<file path="src/rtl/multicycle_control.sv">
// Control FSM for a multi-cycle MIPS datapath: sequences fetch/decode/execute/memory/writeback,
// stalls on the memory ready handshake and traps illegal opcodes or memory timeouts into FAULT.
module multicycle_control #(
   parameter int MEM_TIMEOUT = 16,
   parameter int TIMEOUT_EN  = 1
) (
   input  logic       clk,
   input  logic       reset_n,
   input  logic [5:0] opcode,
   input  logic [5:0] funct,
   input  logic       zero,
   input  logic       mem_ready,
   output logic       pc_we,
   output logic       ir_we,
   output logic       mem_req,
   output logic       mem_we,
   output logic       iord,
   output logic       reg_we,
   output logic [1:0] reg_dst,
   output logic [1:0] mem_to_reg,
   output logic       alu_src_a,
   output logic [1:0] alu_src_b,
   output logic [2:0] alu_op,
   output logic [1:0] pc_src,
   output logic       instr_done,
   output logic       fault,
   output logic [3:0] state
);

   localparam logic [3:0] S_RESET  = 4'd0;
   localparam logic [3:0] S_FETCH  = 4'd1;
   localparam logic [3:0] S_DECODE = 4'd2;
   localparam logic [3:0] S_MEMADR = 4'd3;
   localparam logic [3:0] S_MEMRD  = 4'd4;
   localparam logic [3:0] S_MEMWB  = 4'd5;
   localparam logic [3:0] S_MEMWR  = 4'd6;
   localparam logic [3:0] S_REX    = 4'd7;
   localparam logic [3:0] S_RWB    = 4'd8;
   localparam logic [3:0] S_IEX    = 4'd9;
   localparam logic [3:0] S_IWB    = 4'd10;
   localparam logic [3:0] S_BR     = 4'd11;
   localparam logic [3:0] S_JMP    = 4'd12;
   localparam logic [3:0] S_JAL    = 4'd13;
   localparam logic [3:0] S_JR     = 4'd14;
   localparam logic [3:0] S_FAULT  = 4'd15;

   localparam logic [5:0] OP_RTYPE = 6'h00;
   localparam logic [5:0] OP_J     = 6'h02;
   localparam logic [5:0] OP_JAL   = 6'h03;
   localparam logic [5:0] OP_BEQ   = 6'h04;
   localparam logic [5:0] OP_BNE   = 6'h05;
   localparam logic [5:0] OP_ADDI  = 6'h08;
   localparam logic [5:0] OP_XORI  = 6'h0E;
   localparam logic [5:0] OP_LW    = 6'h23;
   localparam logic [5:0] OP_SW    = 6'h2B;

   localparam logic [5:0] FN_JR    = 6'h08;
   localparam logic [5:0] FN_ADD   = 6'h20;
   localparam logic [5:0] FN_SUB   = 6'h22;
   localparam logic [5:0] FN_SLT   = 6'h2A;

   localparam logic [2:0] ALU_ADD  = 3'd0;
   localparam logic [2:0] ALU_SUB  = 3'd1;
   localparam logic [2:0] ALU_SLT  = 3'd2;
   localparam logic [2:0] ALU_XOR  = 3'd3;

   localparam int CNT_W = ($clog2(MEM_TIMEOUT + 1) > 4) ? $clog2(MEM_TIMEOUT + 1) : 4;

   logic [3:0]       cur;
   logic [3:0]       nxt;
   logic [CNT_W-1:0] wait_cnt;
   logic             mem_phase;
   logic             timeout;

   assign state     = cur;
   assign mem_phase = (cur == S_FETCH) || (cur == S_MEMRD) || (cur == S_MEMWR);
   // A ready on the last allowed cycle completes the access, so timeout requires !mem_ready.
   assign timeout   = mem_phase && !mem_ready && (TIMEOUT_EN != 0) &&
                      (wait_cnt == CNT_W'(MEM_TIMEOUT - 1));

   always_ff @(posedge clk or negedge reset_n) begin
      if (!reset_n) begin
         cur      <= S_RESET;
         wait_cnt <= '0;
      end else begin
         cur <= nxt;
         if (nxt != cur)
            wait_cnt <= '0;
         else if (mem_phase && !mem_ready && (wait_cnt != {CNT_W{1'b1}}))
            wait_cnt <= wait_cnt + 1'b1;
      end
   end

   always_comb begin
      nxt = cur;
      case (cur)
         S_RESET:  nxt = S_FETCH;
         S_FETCH:  nxt = mem_ready ? S_DECODE : (timeout ? S_FAULT : S_FETCH);
         S_DECODE: begin
            case (opcode)
               OP_LW, OP_SW:     nxt = S_MEMADR;
               OP_ADDI, OP_XORI: nxt = S_IEX;
               OP_BEQ, OP_BNE:   nxt = S_BR;
               OP_J:             nxt = S_JMP;
               OP_JAL:           nxt = S_JAL;
               OP_RTYPE: begin
                  case (funct)
                     FN_ADD, FN_SUB, FN_SLT: nxt = S_REX;
                     FN_JR:                  nxt = S_JR;
                     default:                nxt = S_FAULT;
                  endcase
               end
               default:          nxt = S_FAULT;
            endcase
         end
         S_MEMADR: nxt = (opcode == OP_SW) ? S_MEMWR : S_MEMRD;
         S_MEMRD:  nxt = mem_ready ? S_MEMWB : (timeout ? S_FAULT : S_MEMRD);
         S_MEMWR:  nxt = mem_ready ? S_FETCH : (timeout ? S_FAULT : S_MEMWR);
         S_REX:    nxt = S_RWB;
         S_IEX:    nxt = S_IWB;
         S_MEMWB, S_RWB, S_IWB, S_BR, S_JMP, S_JAL, S_JR: nxt = S_FETCH;
         S_FAULT:  nxt = S_FAULT;
         default:  nxt = S_FAULT;
      endcase
   end

   always_comb begin
      pc_we      = 1'b0;
      ir_we      = 1'b0;
      mem_req    = 1'b0;
      mem_we     = 1'b0;
      iord       = 1'b0;
      reg_we     = 1'b0;
      reg_dst    = 2'd0;
      mem_to_reg = 2'd0;
      alu_src_a  = 1'b0;
      alu_src_b  = 2'd0;
      alu_op     = ALU_ADD;
      pc_src     = 2'd0;
      instr_done = 1'b0;
      fault      = 1'b0;
      case (cur)
         S_FETCH: begin
            mem_req   = 1'b1;
            alu_src_b = 2'd1;
            ir_we     = mem_ready;
            pc_we     = mem_ready;
         end
         S_DECODE: alu_src_b = 2'd3;
         S_MEMADR: begin
            alu_src_a = 1'b1;
            alu_src_b = 2'd2;
         end
         S_MEMRD: begin
            mem_req = 1'b1;
            iord    = 1'b1;
         end
         S_MEMWB: begin
            reg_we     = 1'b1;
            mem_to_reg = 2'd1;
            instr_done = 1'b1;
         end
         S_MEMWR: begin
            mem_req    = 1'b1;
            mem_we     = 1'b1;
            iord       = 1'b1;
            instr_done = mem_ready;
         end
         S_REX: begin
            alu_src_a = 1'b1;
            alu_op    = (funct == FN_SUB) ? ALU_SUB : ((funct == FN_SLT) ? ALU_SLT : ALU_ADD);
         end
         S_RWB: begin
            reg_we     = 1'b1;
            reg_dst    = 2'd1;
            instr_done = 1'b1;
         end
         S_IEX: begin
            alu_src_a = 1'b1;
            alu_src_b = 2'd2;
            alu_op    = (opcode == OP_XORI) ? ALU_XOR : ALU_ADD;
         end
         S_IWB: begin
            reg_we     = 1'b1;
            instr_done = 1'b1;
         end
         S_BR: begin
            alu_src_a  = 1'b1;
            alu_op     = ALU_SUB;
            pc_src     = 2'd1;
            pc_we      = (opcode == OP_BNE) ? !zero : zero;
            instr_done = 1'b1;
         end
         S_JMP: begin
            pc_src     = 2'd2;
            pc_we      = 1'b1;
            instr_done = 1'b1;
         end
         // Regfile captures the PC that FETCH already advanced to PC+4.
         S_JAL: begin
            pc_src     = 2'd2;
            pc_we      = 1'b1;
            reg_we     = 1'b1;
            reg_dst    = 2'd2;
            mem_to_reg = 2'd2;
            instr_done = 1'b1;
         end
         S_JR: begin
            pc_src     = 2'd3;
            pc_we      = 1'b1;
            instr_done = 1'b1;
         end
         S_FAULT: fault = 1'b1;
         default: ;
      endcase
   end

endmodule

</file>
<file path="config.mk">
export PLATFORM = ihp-sg13g2
export DESIGN_NAME = multicycle_control
export DESIGN_NICKNAME = d
export VERILOG_FILES = /design/src/rtl/multicycle_control.sv
export SDC_FILE = /design/constraint.sdc
export NUM_CORES = 1
export LEC_CHECK = 0
export CORE_AREA = 18 18 81 84
export DETAILED_ROUTE_END_ITERATION = 7
export DIE_AREA = 0 0 99 102
export DONT_BUFFER_PORTS = 1
export PLACE_DENSITY = 0.72
export SYNTH_ARGS = -nofsm -noshare
export SYNTH_HDL_FRONTEND = slang
export SYNTH_SLANG_ARGS = --single-unit
</file>
<file path="constraint.sdc">
create_clock -name clk -period 1.55 [get_ports clk]
set_input_delay 0.0775 -clock clk [delete_from_list [all_inputs] [get_ports clk]]
set_output_delay 0.0775 -clock clk [all_outputs]
set_load 0.01 [all_outputs]
</file>
==> results.cfg, run 1 <==
[route]
wl_metal4_um = 109
drc = 0
drt-pass1-iter-count = 4
metal2_length_mm = 2.51
final_antenna_net_count = 0
drtIter0Drc = 126
wl_mm = 4.71
vias = 1192
routed_via_density = 6.89
metal3_length_mm = 2.10
wire_per_inst_um = 27.2

[power_and_ir_drop]
power_mw = 1.34
irDropWorstVdd_mv = 2.98
p_leak_nw = 129
powerDensity_nw_per_um2 = 648

[clock_tree]
cts_resized = 0
cts_buffer_depth = 2
cts_buffers = 3
clock_sinks = 9
htreeDepth = 1
clk_pin_slew_ns = 0.05
clk_latency_ns = 0.16
cts_tree = done
cts_root_buf = buf_2

[synthesis]
ys_types = 37
synth-seq-cells = 9
synth_area_leader_cell = dfrbpq_1
yosysWarningCount = 1
synth_cells = 160
yosysTopAreaCellShare_pct = 21.3
synth.cell_area_sq_um = 2070
synth_area_leaders = dfrbpq_1 (21%), o21ai_1 (6.6%), nor2_1 (4.9%)
ys_seq_area_share_pct = 21.3
synth_area_per_cell_sq_um = 12.9
ys.flop_type = dfrbpq_1
syn_nets = 176

[status]
status = finished with violations
violations = max-fanout violations

[cells_and_area]
antenna-diode-count = 0
nNetsFinal = 190
area_growth_pct = -0.263
drive_gt1_share_pct = 10.4
fin_cells = 173

[job]
cap_viol_max_count = 0

[die]
io_pins = 40
core-area_sq_um = 4010
initial_utilization_pct = 51.5
fp.dieArea_sq_um = 10100
num_tap_cells = 0
rows = 17
die_y_um = 102
die_x_um = 99

[critical_path]
crit_chain = buf_1, nand2b_2, mux2_1, nor3_1, nand3_1, xnor2_1, and3_1
worstSetupStartpointType = flip-flop
cp_max_fo = 7
cp_slowest_cell = dfrbpq_1
cp.required_ns = 1.60
arrival_ns = 1.47
end_kind = flip-flop
slowest_delay_ns = 0.23
worstSetupPathType = reg -> reg

[place]
post-place-cells = 166
port_buffers = 0
pre_cts_slack_ns = 0.0708
finalWeightedCongestion = 0.545
hpwl_mm = 3.95

[timing]
slew_violations = 0
setup_tns_ns = 0
final.setup.worst_slack_ns = 0.123
finalHoldViolations = 0
worst_pin_slew_ns = 0.259
whs_ns = 0.150
min_period_ns = 1.43
drv_fanout = 1
setup_violations = 0
finClkSkew_ns = 0.00108
period_share_pct = 92.1
relSlewSlack_pct = 89.7
fmax_ghz = 0.701

[global_routing]
overflow = 0
grt_pass1_wl_mm = 7.36
grt_max_degree = 10
grt_pass1_vias = 1140
grt_usage_pct = 6.49
grt_antenna_before_repair = 0

[hold_path]
hold_path.class = in -> reg
==> logic make-up (layout without fill, tap and decap cells) <==
logic type      after synthesis  after routing  synth area share, %
compound gates               35             35                 18.0
mux                           2              2                 1.76
simple gates                 85             85                 39.4
flops                         9              9                 21.3
xor+xnor                      5              5                 3.51
other cells                   1              1                0.351
buf+inv                      23             36                 15.6
==> per-stage QoR <==
step / utilization, % / cell area (sq um)
5_1_grt: 51.4 / 2060
3_3_place_gp: 49.8 / 2000
3_5_place_dp: 49.8 / 2000
4_1_cts: 50.6 / 2030
2_1_floorplan: - / 2070
6_report: 51.4 / 2060
==> critical path, delay by kind of cell (launching register included) <==
kind / cells / cell delay [ns]
xor gates and xnor gates: 1 / 0.10
buffers and inverters: 1 / 0.18
DFF: 1 / 0.23
muxes: 1 / 0.17
and+or+nand+nor: 4 / 0.62
==> cells in the final DEF, fill, tap and decap left out, types with 2 or more instances in the layout <==
cell type | Yosys | final
a21oi_1 | 7 | 7
and2_1 | 5 | 5
a21o_1 | 3 | 3
dfrbpq_1 | 9 | 9
buf_1 | 2 | 15
xnor2_1 | 3 | 3
nand2b_2 | 2 | 2
and3_1 | 6 | 6
buf_2 | 2 | 6
inv_8 | 2 | 2
nand3_1 | 7 | 7
nor4_1 | 3 | 3
nand2b_1 | 5 | 5
o21ai_1 | 15 | 15
nor2b_2 | 2 | 2
xor2_1 | 2 | 2
nand2_1 | 12 | 12
nand4_1 | 6 | 6
nor3_1 | 6 | 6
nor2b_1 | 6 | 6
and4_1 | 2 | 2
buf_8 | 3 | 2
mux2_1 | 2 | 2
or2_1 | 4 | 4
nor2_1 | 14 | 14
inv_1 | 9 | 10
a221oi_1 | 6 | 6
a22oi_1 | 3 | 3
==> area by class of cell <==
class / instances / area (sq um)
clock inverter: 1 / 5.44
timing repair buffer: 21 / 200
sequential: 9 / 441
fill: 250 / 1950
clock buffer: 3 / 27.2
tie: 1 / 7.26
multi-input combinational: 127 / 1300
inverter: 11 / 85.3
==> cells in the mapped netlist (2+ instances only) <==
| library cell | n |
|---|---|
| buf_8 | 3 |
| or2_1 | 4 |
| inv_1 | 9 |
| buf_16 | 2 |
| mux2_1 | 2 |
| a221oi_1 | 6 |
| dfrbpq_1 | 9 |
| a21oi_1 | 7 |
| nor2b_2 | 2 |
| nor2b_1 | 6 |
| a21o_1 | 3 |
| nor3_1 | 6 |
| nand3_1 | 7 |
| nand4_1 | 6 |
| inv_8 | 2 |
| buf_1 | 2 |
| nand2b_2 | 2 |
| nor2_1 | 14 |
| buf_2 | 2 |
| nor4_1 | 3 |
| buf_4 | 3 |
| nand2_1 | 12 |
| and4_1 | 2 |
| and3_1 | 6 |
| a22oi_1 | 3 |
| xnor2_1 | 3 |
| xor2_1 | 2 |
| and2_1 | 5 |
| nand2b_1 | 5 |
| o21ai_1 | 15 |
==> routing by layer <==
layer | global-route usage (%) | share of wire [%] | vias up
Metal1 | - | - | 595
Metal2 | 17.1 | 53 | 567
Metal3 | 9.59 | 45 | 30
Metal4 | 0 | 2.3 | 0
Metal5 | 0 | 0 | -
==> report_power, final <==
part,switching [mW],internal [mW]
Clock,0.0494,0.0403
Combinational,0.480,0.324
Sequential,0.0542,0.387
==> final timing paths <==
| path | start | endpoint | slack (ns) | cells after the start |
|---|---|---|---|---|
| max in group asynchronous | reset_n | wait_cnt[4]$_DFFE_PN0P_ | 0.93 | 1 |
| min in group asynchronous | reset_n | wait_cnt[0]$_DFFE_PN0P_ | 0.60 | 1 |
| min reg2reg | wait_cnt[3]$_DFFE_PN0P_ | wait_cnt[3]$_DFFE_PN0P_ | 0.39 | 3 |
| min | opcode[4] | state[2]$_DFF_PN0_ | 0.15 | 2 |
| max | state[0]$_DFF_PN0_ | wait_cnt[2]$_DFFE_PN0P_ | 0.12 | 7 |
| max reg2reg | state[0]$_DFF_PN0_ | wait_cnt[2]$_DFFE_PN0P_ | 0.12 | 7 |
==> state kept, by name, summed over array words and instances (netlist names) <==
name      flops
wait_cnt      5
state         4
==> what timing repair did <==
item                       in CTS  in global routing
setup endpoints to repair       0                  6
hold endpoints to repair        0                  9
hold buffers                    0                  1
setup buffers                   0                  2
Power figures use the tool's default switching activity.
==> inputs of run 2 (changes only) <==
--- a/config.mk
+++ b/config.mk
@@ -9,6 +9,7 @@
 export DETAILED_ROUTE_END_ITERATION = 7
 export DIE_AREA = 0 0 99 102
 export DONT_BUFFER_PORTS = 1
+export MAX_ROUTING_LAYER = Metal4
 export PLACE_DENSITY = 0.72
 export SYNTH_ARGS = -nofsm -noshare
 export SYNTH_HDL_FRONTEND = slang
==> results.cfg, run 2 (same netlist as run 1, synthesis figures left out) <==
[status]
status = finished with violations
violations = max-fanout violations

[clock_tree]
cts_buffer_depth = 2
clock_sinks = 9
cts_buffers = 3
htreeDepth = 1
cts_root_buf = buf_2
clk_pin_slew_ns = 0.05
cts_tree = done
clk_latency_ns = 0.16

[critical_path]
setup.worst_path.end = wait_cnt[2]$_DFFE_PN0P_
crit_start = state[0]$_DFF_PN0_
cp_max_fo = 7
rr_startpoint = state[0]$_DFF_PN0_
worstSetupStartpointType = flip-flop
worstSetupPathType = reg -> reg
r2r_slack_ns = 0.13
worst_r2r_path_depth = 7
end_kind = flip-flop
arrival_ns = 1.47
reg2reg_to = wait_cnt[2]$_DFFE_PN0P_
cp.required_ns = 1.59

[die]
die_y_um = 102
fp.dieArea_sq_um = 10100
initial_utilization_pct = 51.5
num_tap_cells = 0
rows = 17
core-area_sq_um = 4010
io_pins = 40
die_x_um = 99

[route]
drt-pass1-iter-count = 4
drc = 0
final_antenna_net_count = 0
wl_mm = 4.71
routed_via_density = 6.83
vias = 1181
wire_per_inst_um = 27.2
drtIter0Drc = 118

[place]
dpl-instance-area_sq_um = 2000
port_buffers = 0
hpwl_mm = 3.95
finalWeightedCongestion = 0.681

[cells_and_area]
fillers = 250
final_cell_area_sq_um = 2060
final_cell_mix = o21ai_1 (15), buf_1 (15), nor2_1 (14), nand2_1 (12), inv_1 (10)
drive_gt1_share_pct = 10.4
nNetsFinal = 190
largest_reg_flops = 5
final_core_util_pct = 51.4
max_flop_register = wait_cnt
area_growth_pct = -0.263
antenna-diode-count = 0

[hold_path]
min_path_cells = 2
hold_path.class = in -> reg

[timing]
drv_fanout = 1
setup_violations = 0
relSlewSlack_pct = 89.6
finClkSkew_ns = 0.00277
fmax_ghz = 0.702
finalHoldViolations = 0
slew_violations = 0
min_period_ns = 1.42
worst_pin_slew_ns = 0.260
period_share_pct = 91.8

[global_routing]
overflow = 0
grt_usage_pct = 8.97
grt_pass1_wl_mm = 7.38
grt_antenna_before_repair = 0
grt_max_degree = 10
grt_pass1_vias = 1140

[power_and_ir_drop]
powerDensity_nw_per_um2 = 648
irDropWorstVdd_mv = 3.00
p_leak_nw = 129

[job]
cap_viol_max_count = 0
[run 2: cell counts in the layout (fill, tap and decap cells not counted)]
No cell type changed its count.
[run 2: critical path: stages (launching register included)]
cell and delay [ns]:
dfrbpq_1 0.23, buf_1 0.18, nand2b_2 0.13, mux2_1 0.17
nor3_1 0.22, nand3_1 0.14, xnor2_1 0.10, and3_1 0.13
[run 2: final cells by class]
| type | count | area, sq um | share of cell area (%) |
|---|---|---|---|
| timing repair buffer | 21 | 200 | 9.68 |
| clock buffer | 3 | 27.2 | 1.32 |
| tie | 1 | 7.26 | 0.352 |
| clock inverter | 1 | 5.44 | 0.264 |
| multi-input combinational | 127 | 1300 | 62.9 |
| sequential | 9 | 441 | 21.4 |
| inverter | 11 | 85.3 | 4.14 |
[run 2: worst min-delay path by stage]
stage	from	end	slack (ns)
after floorplan	reset_n	state[0]$_DFF_PN0_	0.17
after global placement	reset_n	state[3]$_DFF_PN0_	0.18
after detailed placement	reset_n	wait_cnt[4]$_DFFE_PN0P_	0.18
after CTS	reset_n	wait_cnt[2]$_DFFE_PN0P_	0.01
after global routing	opcode[4]	state[2]$_DFF_PN0_	0.14
final	opcode[4]	state[2]$_DFF_PN0_	0.15
[run 2: routing by layer]
| metal | routed length (um) | track usage, % | up-vias | share of wire [%] |
|---|---|---|---|---|
| Metal5 | 0 | - | - | 0 |
| Metal3 | 2080 | 9.62 | 38 | 44 |
| Metal2 | 2470 | 17.1 | 551 | 52 |
| Metal4 | 157 | 0 | 0 | 3.3 |
| Metal1 | - | - | 592 | - |
[run 2: metrics by stage]
step / setup WS (ns) / hold slack [ns] / total power, mW / TNS, ns / instances
detailed placement: 0.0708 / 0.178 / 1.22 / 0 / 166
finish: 0.126 / 0.148 / 1.33 / 0 / 173
CTS: 0.0652 / 0.0133 / 1.31 / 0 / 170
global route: -0.00248 / 0.139 / 1.45 / -0.00248 / 173
floorplan: 0.348 / 0.175 / 1.09 / 0 / 160
global placement: 0.0844 / 0.179 / 1.21 / 0 / 166
[run 2: timing repair]
item / CTS / global route
resized for setup: 0 / 0
hold buffers: 0 / 1
setup buffers: 0 / 2
hold endpoints to repair: 0 / 9
endpoints found under the setup margin: 0 / 6
[run 2: power breakdown]
group	internal (mW)	switching, mW
clock	0.0403	0.0481
sequential	0.388	0.0539
combinational	0.324	0.481
